==> src/rtl/filter_env_gen.sv <==
// filter_env_gen: ADSR envelope scaled by a signed depth onto a base cutoff, saturated, 3-stage output pipeline.
module filter_env_gen (
   input  logic               clk,
   input  logic               reset,
   input  logic               sample_en,
   input  logic               gate,
   input  logic        [15:0] attack_rate,
   input  logic        [15:0] decay_rate,
   input  logic signed [15:0] sustain_level,
   input  logic        [15:0] release_rate,
   input  logic signed [15:0] cutoff_base,
   input  logic signed [15:0] env_depth,
   output logic signed [15:0] cutoff,
   output logic               cutoff_valid,
   output logic signed [15:0] env_out,
   output logic        [2:0]  env_state
);
   typedef enum logic [2:0] {IDLE = 3'd0, ATTACK = 3'd1, DECAY = 3'd2, SUSTAIN = 3'd3, RELEASE = 3'd4} state_t;
   state_t state_q, state_d;
   logic [14:0] env_q, env_d;
   logic gate_q, v1_q, v2_q, v3_q;
   logic signed [16:0] prod_q;
   logic signed [15:0] cutoff_q, cutoff_d;
   logic rise, fall;
   logic [14:0] sus;
   logic [16:0] atk_sum;
   logic signed [16:0] dec_diff, rel_diff;
   logic signed [31:0] mult;
   logic signed [17:0] sum;
   assign rise = gate & ~gate_q;
   assign fall = ~gate & gate_q;
   assign sus = sustain_level[15] ? 15'd0 : sustain_level[14:0];
   assign atk_sum = {2'b0, env_q} + {1'b0, attack_rate};
   assign dec_diff = $signed({2'b0, env_q}) - $signed({1'b0, decay_rate});
   assign rel_diff = $signed({2'b0, env_q}) - $signed({1'b0, release_rate});
   assign mult = $signed({1'b0, env_q}) * env_depth;
   assign sum = $signed({prod_q[16], prod_q}) + $signed({{2{cutoff_base[15]}}, cutoff_base});
   assign cutoff_d = (sum > 18'sd32767) ? 16'sh7fff : (sum < -18'sd32768) ? 16'sh8000 : sum[15:0];
   // Gate edges take priority over the per-state envelope step; env is held on an edge.
   always_comb begin
      state_d = state_q;
      env_d = env_q;
      if (rise) state_d = ATTACK;
      else if (fall && (state_q == ATTACK || state_q == DECAY || state_q == SUSTAIN)) state_d = RELEASE;
      else begin
         case (state_q)
            IDLE: env_d = '0;
            ATTACK: begin
               state_d = (atk_sum >= 17'd32767) ? DECAY : ATTACK;
               env_d = (atk_sum >= 17'd32767) ? 15'h7fff : atk_sum[14:0];
            end
            DECAY: begin
               state_d = (dec_diff <= $signed({2'b0, sus})) ? SUSTAIN : DECAY;
               env_d = (dec_diff <= $signed({2'b0, sus})) ? sus : dec_diff[14:0];
            end
            SUSTAIN: env_d = sus;
            RELEASE: begin
               state_d = (rel_diff <= 17'sd0) ? IDLE : RELEASE;
               env_d = (rel_diff <= 17'sd0) ? 15'd0 : rel_diff[14:0];
            end
            default: begin
               state_d = IDLE;
               env_d = '0;
            end
         endcase
      end
   end
   // Envelope state advances only on sample strobes.
   always_ff @(posedge clk) begin
      if (reset) begin
         state_q <= IDLE;
         env_q <= '0;
         gate_q <= 1'b0;
      end else if (sample_en) begin
         state_q <= state_d;
         env_q <= env_d;
         gate_q <= gate;
      end
   end
   // Output pipeline: scale, then offset and saturate; valids flush on reset.
   always_ff @(posedge clk) begin
      if (reset) begin
         v1_q <= 1'b0;
         v2_q <= 1'b0;
         v3_q <= 1'b0;
         prod_q <= '0;
         cutoff_q <= '0;
      end else begin
         v1_q <= sample_en;
         v2_q <= v1_q;
         v3_q <= v2_q;
         if (v1_q) prod_q <= 17'(mult >>> 15);
         if (v2_q) cutoff_q <= cutoff_d;
      end
   end
   assign env_out = {1'b0, env_q};
   assign env_state = state_q;
   assign cutoff = cutoff_q;
   assign cutoff_valid = v3_q;
endmodule

==> config.mk <==
export PLATFORM = ihp-sg13g2
export DESIGN_NAME = filter_env_gen
export DESIGN_NICKNAME = d
export VERILOG_FILES = /design/src/rtl/filter_env_gen.sv
export SDC_FILE = /design/constraint.sdc
export NUM_CORES = 1
export LEC_CHECK = 0
export BUFFER_PORTS_ARGS = -buffer_cell sg13g2_buf_2
export CORE_MARGIN = 25
export CORE_UTILIZATION = 30
export DETAILED_ROUTE_END_ITERATION = 10
export GPL_TIMING_DRIVEN = 0
export REMOVE_ABC_BUFFERS = 1
export SLEW_MARGIN = 5
export SYNTH_ARGS = -nofsm -noshare
export SYNTH_HDL_FRONTEND = slang
export SYNTH_SLANG_ARGS = --single-unit
==> constraint.sdc <==
create_clock -name clk -period 8.4 [get_ports clk]
set_input_delay 1.68 -clock clk [delete_from_list [all_inputs] [get_ports clk]]
set_output_delay 1.68 -clock clk [all_outputs]
set_load 0.01 [all_outputs]
==> metrics.md, run 1 <==
| Metric | Value |
|---|---|
| Status | `completed` |
| Rows | `81` |
| Residual DRC | `0` |
| Synth-to-layout area growth | `3.31%` |
| Critical Path Max Stage Delay | `0.28 ns` |
| Reg area | `0.00265 mm^2` |
| CTS root buf | `buf_16` |
| Proportion of layout cells with a drive suffix above 1 | `0.0552` |
| Setup Viol. Count Final | `0` |
| N_taps | `0` |
| Final Skew | `0.00349 ns` |
| Setup TNS | `0 ns` |
| Worst-Skew Late Latency | `0.17 ns` |
| Vias in the first global route | `17000` |
| Cell count after synthesis | `2692` |
| N_diodes | `0` |
| Core ar. | `0.0949 mm^2` |
| Crit share post-route | `0.782` |
| Global placement routability congestion | `0.532` |
| CTS tree | `done` |
| Reg2Reg Launch Point | `env_q[2]$_SDFFE_PP0P_` |
| Crit-path max FO | `8` |
| Setup Fix Bufs, Post-CTS | `0` |
| WP data arrival | `6.61 ns` |
| Synth unique cells | `37` |
| # placed instances | `2831` |
| Starting Density | `0.305` |
| P per Cell Area | `62.6 mW/mm^2` |
| Unrepaired setup endpoints after global routing | `false` |
| Slowest-stage cell, CP | `buf_1` |
| Seq cells post-synth | `54` |
| Slew headroom | `0.815` |
| Die Area | `0.130 mm^2` |
| Routed WL | `74200 um` |
| Final net count | `2942` |
| Critical path endpoint | `prod_q[12]$_SDFFE_PP0P_` |
| All-Layer GR Usage | `0.0712` |
| Antenna violations before repair | `5` |
| R2R depth | `29` |
| Die Wd | `361 um` |
| Commonest non-fill, non-tap cell in the layout | `nand2_1` |
| Crit path from | `env_depth[1]` |
| Port Buffers | `134` |
| Leakage | `4130 nW` |
| Hold Path Class | `reg2reg` |
| DRT Pass-1 Iters | `5` |
| Max-fanout violation count | `0` |
| Min cycle time layout | `6.57 ns` |
| Yosys warnings | `1` |
| Worst Path Class, Setup | `in2reg` |
| Vias/cell | `6.21` |
| Reported max-cap violation count | `0` |
| Fill cells | `6667` |
| Final std cells w/o fill | `2842` |
| CTS resizes | `0` |
| Vias | `17600` |
| Mapped cell area | `0.0290 mm^2` |
| CP required | `8.44 ns` |
| Sequential share of the synthesized area | `0.0913` |
| Achievable Freq | `152 MHz` |
| Crit-path leading delay family | `compound AO/OA/AOI/OAI gates` |
| Clk slew on worst S/H paths | `0.02 ns` |
| Congestion Overflow GR | `0` |
| Synth Area per Inst | `10.8 um^2` |
| H-tree Lvls | `3` |
| Sink Count | `54` |
| Critical path depth | `29` |
| Maximum vdd drop | `2.28 mV` |
| ANT nets after route | `0` |
| Multi-input gate area | `0.0234 mm^2` |
| First-pass GRT wire length | `112000 um` |
| Longest Clk Path Bufs | `2` |
| Final Max Tran Viols | `0` |
| Hold buffer count at cts | `0` |
| Commonest non-fill, non-tap cells in the layout | `414 x nand2_1, 381 x xnor2_1, 286 x o21ai_1` |
| Fin. Hold Viols | `0` |
| Post-DP HPWL | `63500 um` |
| Number of I/O pins | `136` |
| Crit path launch type | `primary input` |
| Die Y | `361 um` |
| Worst-Margin Slew | `0.463 ns` |
| CP Capture Type | `flop` |
| Drt wl/cell | `26.1 um` |
| RR Endpoint | `prod_q[12]$_SDFFE_PP0P_` |
| DR iter-0 viols | `975` |
| Largest net degree at the start of global routing | `9` |
| WHS | `0.293 ns` |
| Post-synth top flop | `dfrbpq_1` |
| Total power | `0.00187 W` |
| Num CTS Buffers | `9` |
| Buffers & Inverters on Critical Path | `4` |
| Reg2Reg Setup Slack | `3.24 ns` |
per-layer routing:
metal   vias up  wire, um  track usage
Metal1     9158         -            -
Metal2     7912     33300        0.154
Metal3      546     37300        0.131
Metal4       24      3310      0.00105
Metal5        -       230     0.000130
cells in the mapped netlist, types with 10 or more instances:
library cell,count,area share
dfrbpq_1,54,0.091
nor3_1,53,0.017
nand4_1,36,0.014
a21oi_1,195,0.061
nand2b_1,45,0.014
nor4_1,18,0.0068
buf_8,21,0.017
buf_2,29,0.0091
a221oi_1,48,0.024
or2_1,69,0.022
nor2b_1,57,0.018
a22oi_1,50,0.019
or3_1,13,0.0057
nand3_1,51,0.016
inv_1,91,0.017
buf_1,152,0.038
o21ai_1,286,0.090
mux2_1,10,0.0063
and3_1,18,0.0079
nand2_1,414,0.10
xnor2_1,381,0.19
buf_4,33,0.017
a21o_1,54,0.024
xor2_1,120,0.060
nor2_1,268,0.067
and2_1,96,0.030
flip-flops by register name, summed over array words and instances (netlist names):
name and count:
env_state 3, prod_q 16, v2_q 1, env_q 15, cutoff 16, cutoff_valid 1
v1_q 1, gate_q 1
power by group:
part	switching (W)	internal, W
clock network	0.0000784	0.000156
registers	0.0000163	0.000389
logic	0.000732	0.000497
kinds of logic (layout without fill, tap and decap cells):
| kind of cell | Yosys count | after routing | share of synthesized area |
|---|---|---|---|
| AO/OA/AOI/OAI | 636 | 636 | 0.219 |
| XOR/XNOR | 501 | 501 | 0.251 |
| buffers and inverters | 328 | 425 | 0.101 |
| flip-flops | 54 | 54 | 0.0913 |
| multiplexers | 10 | 10 | 0.00626 |
| other | 2 | 55 | 0.000501 |
| AND/OR/NAND/NOR | 1161 | 1161 | 0.331 |
worst min-delay path, cell delays in order, from the launching register on:
cell	delay, ns
dfrbpq_1	0.17
nand2_1	0.04
o21ai_1	0.05
worst min-delay path by stage:
| stage | cells after the start | from | endpoint | slack [ns] |
|---|---|---|---|---|
| 2_1_floorplan | 2 | prod_q[16]$_SDFFE_PP0P_ | prod_q[16]$_SDFFE_PP0P_ | 0.29 |
| 3_3_place_gp | 2 | cutoff[15]$_SDFFE_PP0P_ | cutoff[15]$_SDFFE_PP0P_ | 0.29 |
| 3_5_place_dp | 2 | cutoff[15]$_SDFFE_PP0P_ | cutoff[15]$_SDFFE_PP0P_ | 0.29 |
| 4_1_cts | 2 | cutoff[15]$_SDFFE_PP0P_ | cutoff[15]$_SDFFE_PP0P_ | 0.30 |
| 5_1_grt | 2 | cutoff[15]$_SDFFE_PP0P_ | cutoff[15]$_SDFFE_PP0P_ | 0.33 |
| 6_report | 2 | cutoff[15]$_SDFFE_PP0P_ | cutoff[15]$_SDFFE_PP0P_ | 0.29 |
final cells by class:
type                            instances  area share
Tie cell                               55      0.0133
Clock inverter                          2    0.000364
Multi-Input combinational cell       2308       0.781
Inverter                               91      0.0165
Sequential cell                        54      0.0884
Timing Repair Buffer                  323      0.0864
Clock buffer                            9      0.0136
stage by stage:
stage,cell area (um^2),utilization,setup WS (ns)
after global routing,29900,0.315,1.32
after CTS,29900,0.315,1.86
after floorplan,26900,-,3.27
final,29900,0.315,1.83
after detailed placement,29500,0.311,1.69
after global placement,28100,0.296,2.12
(Power assumes the default switching activity.)
==> run 2: changes to the inputs <==
--- a/config.mk
+++ b/config.mk
@@ -5,6 +5,7 @@
 export SDC_FILE = /design/constraint.sdc
 export NUM_CORES = 1
 export LEC_CHECK = 0
+export ABC_AREA = 1
 export BUFFER_PORTS_ARGS = -buffer_cell sg13g2_buf_2
 export CORE_MARGIN = 25
 export CORE_UTILIZATION = 30
==> constraint.sdc (replaced) <==
create_clock -name clk -period 6.81 [get_ports clk]
set_input_delay 1.362 -clock clk [delete_from_list [all_inputs] [get_ports clk]]
set_output_delay 1.362 -clock clk [all_outputs]
set_load 0.01 [all_outputs]
==> run 2 against run 1 <==
Net effect:
- flip-flop and latch count did not move
- combinational power rose by 21%
- routed wire length fell by 21%
- non-clock buffer count down 70
- global-route usage shrank 0.72 points
- area after synthesis decreased by 12%
- clock skew is 0.0011 ns higher
- hold slack improved by 0.030 ns
- clock power rose by 28%
==> metrics.md, run 2 <==
| Metric | Value |
|---|---|
| Starting Density | `0.305 (about the same)` |
| Reg area | `0.00265 mm^2 (unchanged)` |
| Vias | `14700 (-17%)` |
| Int Pwr | `0.00130 W (+24%)` |
| Longest Clk Path Bufs | `2 (unchanged)` |
| Slew headroom | `0.765 (-0.0504)` |
| WHS Endpoint | `gate_q$_SDFFE_PP0P_` |
| R2R depth | `39 (+34%)` |
| Buffers & Inverters on Critical Path | `12 (+8)` |
| Final Max Tran Viols | `0 (unchanged)` |
| All-Layer GR Usage | `0.0641 (-0.00719)` |
| Worst Path Class, Setup | `in2reg` |
| Cell taking the most area after synthesis | `nand2_1` |
| CTS tree | `done` |
| Critical Path Most Common Cell | `a21oi_1` |
| Crit-path leading delay family | `compound AO/OA/AOI/OAI gates` |
| Cell count after synthesis | `2470 (-8.2%)` |
| Worst-Margin Slew | `0.590 ns (+0.126 ns)` |
| WHS | `0.323 ns (+0.0300 ns)` |
| Yosys warnings | `1 (unchanged)` |
| Post-synth top flop | `dfrbpq_1` |
| Setup TNS | `0 ns (unchanged)` |
| First-pass GRT wire length | `89000 um (-21%)` |
| N_taps | `0 (unchanged)` |
| Fill cells | `5889 (-12%)` |
| Maximum vdd drop | `4.51 mV (+98%)` |
| Sink Count | `54 (unchanged)` |
| Final Skew | `0.00463 ns (+0.00114 ns)` |
| Mapped cell area | `0.0255 mm^2 (-12%)` |
| CTS root buf | `buf_16` |
| Sw Pwr | `0.000984 W (+19%)` |
| Crit path launch type | `primary input` |
| Sequential power share | `0.213 (-0.003)` |
| Ranking of synthesized cells by area | `nand2_1 16%, xnor2_1 15%, dfrbpq_1 10%` |
| Slowest-stage cell, CP | `buf_1` |
| Number of I/O pins | `136 (unchanged)` |
| DR iter-0 viols | `678 (-30%)` |
| Die Y | `341 um (-5.4%)` |
| Proportion of layout cells with a drive suffix above 1 | `0.0808 (+0.0255)` |
| CP required | `6.84 ns (-1.60 ns)` |
| Largest net degree at the start of global routing | `9 (unchanged)` |
| Reported max-cap violation count | `0 (unchanged)` |
| Crit path from | `decay_rate[1]` |
| H-tree Lvls | `3 (unchanged)` |
| N_diodes | `0 (unchanged)` |
| Hold_sp | `gate_q$_SDFFE_PP0P_` |
| Seq cells post-synth | `54 (unchanged)` |
| DRT Pass-1 Iters | `5 (unchanged)` |
| Metal2 wire length | `28300 um (-15%)` |
| Clk slew on worst S/H paths | `0.03 ns (about the same)` |
| # placed instances | `2663 (-5.9%)` |
| Post-DP HPWL | `51100 um (-20%)` |
| Rows | `76 (-6.2%)` |
| Residual DRC | `0 (unchanged)` |
| Port Buffers | `134 (unchanged)` |
| ANT nets after route | `0 (unchanged)` |
| Commonest non-fill, non-tap cell in the layout | `nand2_1` |
| Status | `completed` |
| Vias/cell | `5.51 (-11%)` |
| Logic pwr share | `0.654 (-0.002)` |
| Min cycle time layout | `5.04 ns` |
| Congestion Overflow GR | `0 (unchanged)` |
| Top-count cell post-synth | `nand2_1` |
| Synth unique cells | `39 (+5.4%)` |
| Synth-to-layout area growth | `5.20%` |
| Sequential share of the synthesized area | `0.104 (+0.0126)` |
| Commonest non-fill, non-tap cells in the layout | `567 x nand2_1, 274 x inv_1, 268 x xnor2_1` |
| Final std cells w/o fill | `2674 (-5.9%)` |
| Synth Area per Inst | `10.3 um^2 (-4.3%)` |
| Setup Viol. Count Final | `0 (unchanged)` |
| Achievable Freq | `198 MHz` |
| Total placed instance area | `0.0264 mm^2 (-11%)` |
| RR Endpoint | `env_q[4]$_SDFFE_PP0P_` |
| Hold Path Class | `reg2reg` |
| CTS resizes | `0 (unchanged)` |
| Setup Fix Bufs, Post-CTS | `0 (unchanged)` |
| Clock power frac | `0.134 (+0.007)` |
| Multi-input gate area | `0.0197 mm^2 (-16%)` |
| Reg2Reg Setup Slack | `2.28 ns (-0.96 ns)` |
| Fin. Hold Viols | `0 (unchanged)` |
| Top routing layer in use | `Metal4` |
| Leakage | `3600 nW (-13%)` |
| Switching Fraction | `0.431 (-0.0105)` |
| Reg2Reg Launch Point | `env_q[0]$_SDFFE_PP0P_` |
| Crit share post-route | `0.740` |
| Die Wd | `341 um (-5.4%)` |
| P per Cell Area | `85.3 mW/mm^2 (+36%)` |
| Worst-Skew Late Latency | `0.17 ns (about the same)` |
| Global placement routability congestion | `0.527 (-0.94%)` |
| Routed wl Metal3 | `27800 um (-25%)` |
| Max-fanout violation count | `0 (unchanged)` |
| Die Area | `0.116 mm^2 (-11%)` |
| Routed WL | `58500 um (-21%)` |
| CP Capture Type | `flop` |
| Synth cell count leaders | `567 x nand2_1, 272 x inv_1, 268 x xnor2_1` |
| Final net count | `2774 (-5.7%)` |
| Antenna violations before repair | `0 (-5)` |
| WHS Path Cells | `2 (unchanged)` |
| Drt wl/cell | `21.9 um (-16%)` |
| Core ar. | `0.0834 mm^2 (-12%)` |
| Unrepaired setup endpoints after global routing | `false` |
| WP data arrival | `5.07 ns (-1.54 ns)` |
| Critical Path Max Stage Delay | `0.26 ns (-0.02 ns)` |
| DR WL Metal4 | `2360 um (-29%)` |
| Hold buffer count at cts | `0 (unchanged)` |
| Vias in the first global route | `14400 (-15%)` |
| Yosys top cell area share | `0.162 (-0.0292)` |
| Crit-path max FO | `8 (unchanged)` |
| Util after Layout | `0.321 (+0.00569)` |
| Num CTS Buffers | `9 (unchanged)` |
| Finished layout cell area | `0.0268 mm^2 (-11%)` |
[run 2: stage by stage]
| stage | setup slack, ns | power, W |
|---|---|---|
| floorplan | 2.69 | 0.00171 |
| global placement | 1.90 | 0.00194 |
| detailed placement | 1.66 | 0.00198 |
| CTS | 1.86 | 0.00230 |
| global route | 1.38 | 0.00249 |
| finish | 1.77 | 0.00228 |
[run 2: how the worst max path moves through the flow]
stage | slack (ns) | to | cells after the start
2_1_floorplan | 2.69 | prod_q[14]$_SDFFE_PP0P_ | 29
3_3_place_gp | 1.90 | env_q[11]$_SDFFE_PP0P_ | 32
3_5_place_dp | 1.66 | env_q[2]$_SDFFE_PP0P_ | 37
4_1_cts | 1.86 | env_q[2]$_SDFFE_PP0P_ | 37
5_1_grt | 1.38 | prod_q[13]$_SDFFE_PP0P_ | 42
6_report | 1.77 | env_q[4]$_SDFFE_PP0P_ | 37
[run 2: layout make-up]
type	count	area share
multi-input combinational	2022	0.735
clock buffer	9	0.0152
tie	55	0.0149
clock inverter	2	0.000407
inverter	279	0.0580
sequential	54	0.0988
timing repair buffer	253	0.0776
[run 2: power by group through the flow]
stage               logic [W]  registers [W]  clock network, W
CTS                   0.00150       0.000488          0.000316
global placement      0.00142       0.000522                 0
global route          0.00168       0.000490          0.000328
floorplan             0.00121       0.000502                 0
finish                0.00149       0.000486          0.000305
detailed placement    0.00149       0.000491                 0
[run 2: logic make-up (layout without fill, tap and decap cells)]
logic type	Yosys count	in the layout	share of synthesized area
simple gates	1206	1206	0.381
flops	54	54	0.104
other cells	2	55	0.000570
xor+xnor	429	429	0.245
compound gates	387	387	0.148
buf+inv	392	543	0.122
[run 2: worst min-delay path: stages, from the launching register on]
cell and delay (ns):
dfrbpq_1 0.17, inv_1 0.06, a21oi_1 0.07
[run 2: layer usage]
metal	global-route usage	vias up
Metal4	0	0
Metal3	0.115	298
Metal5	0	-
Metal1	-	8075
Metal2	0.144	6349
==> run 3: changes to the inputs <==
==> constraint.sdc (replaced) <==
create_clock -name clk -period 4.9 [get_ports clk]
set_input_delay 0.98 -clock clk [delete_from_list [all_inputs] [get_ports clk]]
set_output_delay 0.98 -clock clk [all_outputs]
set_load 0.01 [all_outputs]
==> run 3 against run 2 <==
Net effect:
- clock skew about the same
- register-to-register slack got worse by 1.8 ns
- hold slack about the same
- global-route usage unchanged
- first-iteration DRC count decreased by 2.4%
- worst setup slack got worse by 1.4 ns
- flip-flop and latch count unchanged
- largest cell class unchanged
==> metrics.md, run 3 (synthesis gave the netlist of run 2 again) <==
| Metric | Value |
|---|---|
| Status | `completed` |
| Critical path depth | `36 (-2.7%)` |
| Antenna violations before repair | `0 (unchanged)` |
| Clk slew on worst S/H paths | `0.03 ns (about the same)` |
| Crit path launch type | `primary input` |
| Crit-path leading delay family | `compound AO/OA/AOI/OAI gates` |
| Worst-Margin Slew | `0.595 ns (+0.00547 ns)` |
| Leakage | `3600 nW (about the same)` |
| Final Skew | `0.00497 ns (+0.000339 ns)` |
| Setup Viol. Count Final | `0 (unchanged)` |
| Switching Fraction | `0.431 (about the same)` |
| Max-fanout violation count | `0 (unchanged)` |
| CP required | `4.95 ns (-1.89 ns)` |
| Clock power frac | `0.133 (about the same)` |
| Achievable Freq | `222 MHz` |
| Min cycle time layout | `4.50 ns` |
| Number of I/O pins | `136 (unchanged)` |
| Proportion of layout cells with a drive suffix above 1 | `0.0819 (+0.00112)` |
| Routed WL | `58400 um (about the same)` |
| Die Y | `341 um (unchanged)` |
| Port Buffers | `134 (unchanged)` |
| Critical path endpoint | `env_q[1]$_SDFFE_PP0P_` |
| CP Capture Type | `flop` |
| RR Endpoint | `env_q[1]$_SDFFE_PP0P_` |
| Total power | `0.00317 W (+39%)` |
| Residual DRC | `0 (unchanged)` |
| P per Cell Area | `118 mW/mm^2 (+39%)` |
| Final net count | `2774 (unchanged)` |
| Die Area | `0.116 mm^2 (unchanged)` |
| R2R depth | `38 (-2.6%)` |
| Die Wd | `341 um (unchanged)` |
| Pre-CTS WS | `0.129 ns (-1.53 ns)` |
| Post-DP HPWL | `51100 um (unchanged)` |
| Fill cells | `5890 (+0.017%)` |
| Crit-path max FO | `8 (unchanged)` |
| Grt peak-use layer | `Metal2` |
| Slowest-stage cell, CP | `buf_1` |
| Crit share post-route | `0.918` |
| Starting Density | `0.305 (unchanged)` |
| DR iter-0 viols | `662 (-2.4%)` |
| Global placement routability congestion | `0.527 (unchanged)` |
| Worst Path Class, Setup | `in2reg` |
| Final Max Tran Viols | `0 (unchanged)` |
| Global routing usage on Metal4 | `0 (unchanged)` |
| Longest Clk Path Bufs | `2 (unchanged)` |
| Sequential power share | `0.213 (about the same)` |
| Sink Count | `54 (unchanged)` |
| Drt wl/cell | `21.9 um (about the same)` |
| Slew headroom | `0.763 (-0.00218)` |
| Grt Metal3 use | `0.115 (unchanged)` |
| Unrepaired setup endpoints after global routing | `false` |
| Hold buffer count at cts | `0 (unchanged)` |
| Int Pwr | `0.00180 W (+39%)` |
| First-pass GRT wire length | `89000 um (unchanged)` |
| All-Layer GR Usage | `0.0641 (unchanged)` |
| Fin. Hold Viols | `0 (unchanged)` |
| Metal2 usage | `0.144 (unchanged)` |
| Sw Pwr | `0.00137 W (+39%)` |
| CTS tree | `done` |
| CTS root buf | `buf_16` |
| DRT Pass-1 Iters | `5 (unchanged)` |
| Critical Path Most Common Cell | `a21oi_1` |
| Logic pwr share | `0.654 (about the same)` |
| Multi-input gate area | `0.0197 mm^2 (about the same)` |
| Synth-to-layout area growth | `5.23% (about the same)` |
| Reg2Reg Setup Slack | `0.50 ns (-1.78 ns)` |
| Num CTS Buffers | `9 (unchanged)` |
| Commonest non-fill, non-tap cells in the layout | `566 x nand2_1, 274 x inv_1, 268 x xnor2_1` |
| Buffers & Inverters on Critical Path | `11 (-1)` |
| Largest net degree at the start of global routing | `9 (unchanged)` |
| Reported max-cap violation count | `0 (unchanged)` |
| Vias in the first global route | `14400 (unchanged)` |
| WP data arrival | `4.55 ns (-0.52 ns)` |
| Commonest non-fill, non-tap cell in the layout | `nand2_1` |
| Core ar. | `0.0834 mm^2 (unchanged)` |
| N_taps | `0 (unchanged)` |
| Reg2Reg Launch Point | `env_q[0]$_SDFFE_PP0P_` |
| H-tree Lvls | `3 (unchanged)` |
| Critical Path Max Stage Delay | `0.20 ns (-0.06 ns)` |
| N_diodes | `0 (unchanged)` |
| Fin worst setup slack | `0.402 ns (-1.37 ns)` |
| Congestion Overflow GR | `0 (unchanged)` |
| Reg area | `0.00265 mm^2 (unchanged)` |
| Vias/cell | `5.51 (about the same)` |
| Rows | `76 (unchanged)` |
| ANT nets after route | `0 (unchanged)` |
| Setup TNS | `0 ns (unchanged)` |
| Maximum vdd drop | `6.27 mV (+39%)` |
| Worst-Skew Late Latency | `0.17 ns (about the same)` |
| Crit path from | `decay_rate[1]` |
| Hold Path Class | `reg2reg` |
| Vias | `14700 (+0.0068%)` |
## run 3: cell count changes in the layout (fill, tap and decap cells not counted)
cell     previous run  this run
nand2_2            49        50
buf_2             134       136
buf_1             119       117
nand2_1           567       566
## run 3: metrics by stage
step	cell area [um^2]	std cells	util	hold WS, ns
2_1_floorplan	24300	2410	-	0.283
3_3_place_gp	25500	2544	0.306	0.311
3_5_place_dp	26400	2663	0.316	0.316
4_1_cts	26800	2674	0.321	0.325
5_1_grt	26800	2674	0.321	0.341
6_report	26800	2674	0.321	0.323
## run 3: worst min path at each step
| stage | start | endpoint | slack (ns) | depth (start not counted) |
|---|---|---|---|---|
| final | gate_q$_SDFFE_PP0P_ | gate_q$_SDFFE_PP0P_ | 0.32 | 2 |
| after global routing | cutoff[11]$_SDFFE_PP0P_ | cutoff[11]$_SDFFE_PP0P_ | 0.34 | 2 |
| after floorplan | gate_q$_SDFFE_PP0P_ | gate_q$_SDFFE_PP0P_ | 0.28 | 2 |
| after detailed placement | gate_q$_SDFFE_PP0P_ | gate_q$_SDFFE_PP0P_ | 0.32 | 2 |
| after CTS | gate_q$_SDFFE_PP0P_ | gate_q$_SDFFE_PP0P_ | 0.32 | 2 |
| after global placement | gate_q$_SDFFE_PP0P_ | gate_q$_SDFFE_PP0P_ | 0.31 | 2 |
## run 3: power by group through the flow
stage,Sequential [W],Clock [W],Combinational (W)
global route,0.000682,0.000456,0.00233
CTS,0.000678,0.000439,0.00208
global placement,0.000725,0,0.00197
finish,0.000675,0.000423,0.00207
floorplan,0.000697,0,0.00168
detailed placement,0.000683,0,0.00207
## run 3: final cells by class
type	instances	share of cell area
clock buffer	9	0.0152
clock inverter	2	0.000406
inverter	279	0.0580
multi-input combinational	2022	0.735
sequential	54	0.0988
tie	55	0.0149
timing repair buffer	253	0.0778
## run 3: per-layer routing
layer   vias to the layer above  wire [um]
Metal1                     8076          -
Metal2                     6368      28600
Metal3                      277      27700
Metal4                        2       2040
Metal5                        -         21
## run 3: worst min-delay path, stage by stage (launching register included)
cell	delay (ns)
dfrbpq_1	0.17
inv_1	0.06
a21oi_1	0.07
## run 3: what timing repair did
item,4_1_cts,5_1_grt
setup endpoints to repair,0,8
gates resized for setup,0,3
hold endpoints to repair,0,0
setup buffers,0,1
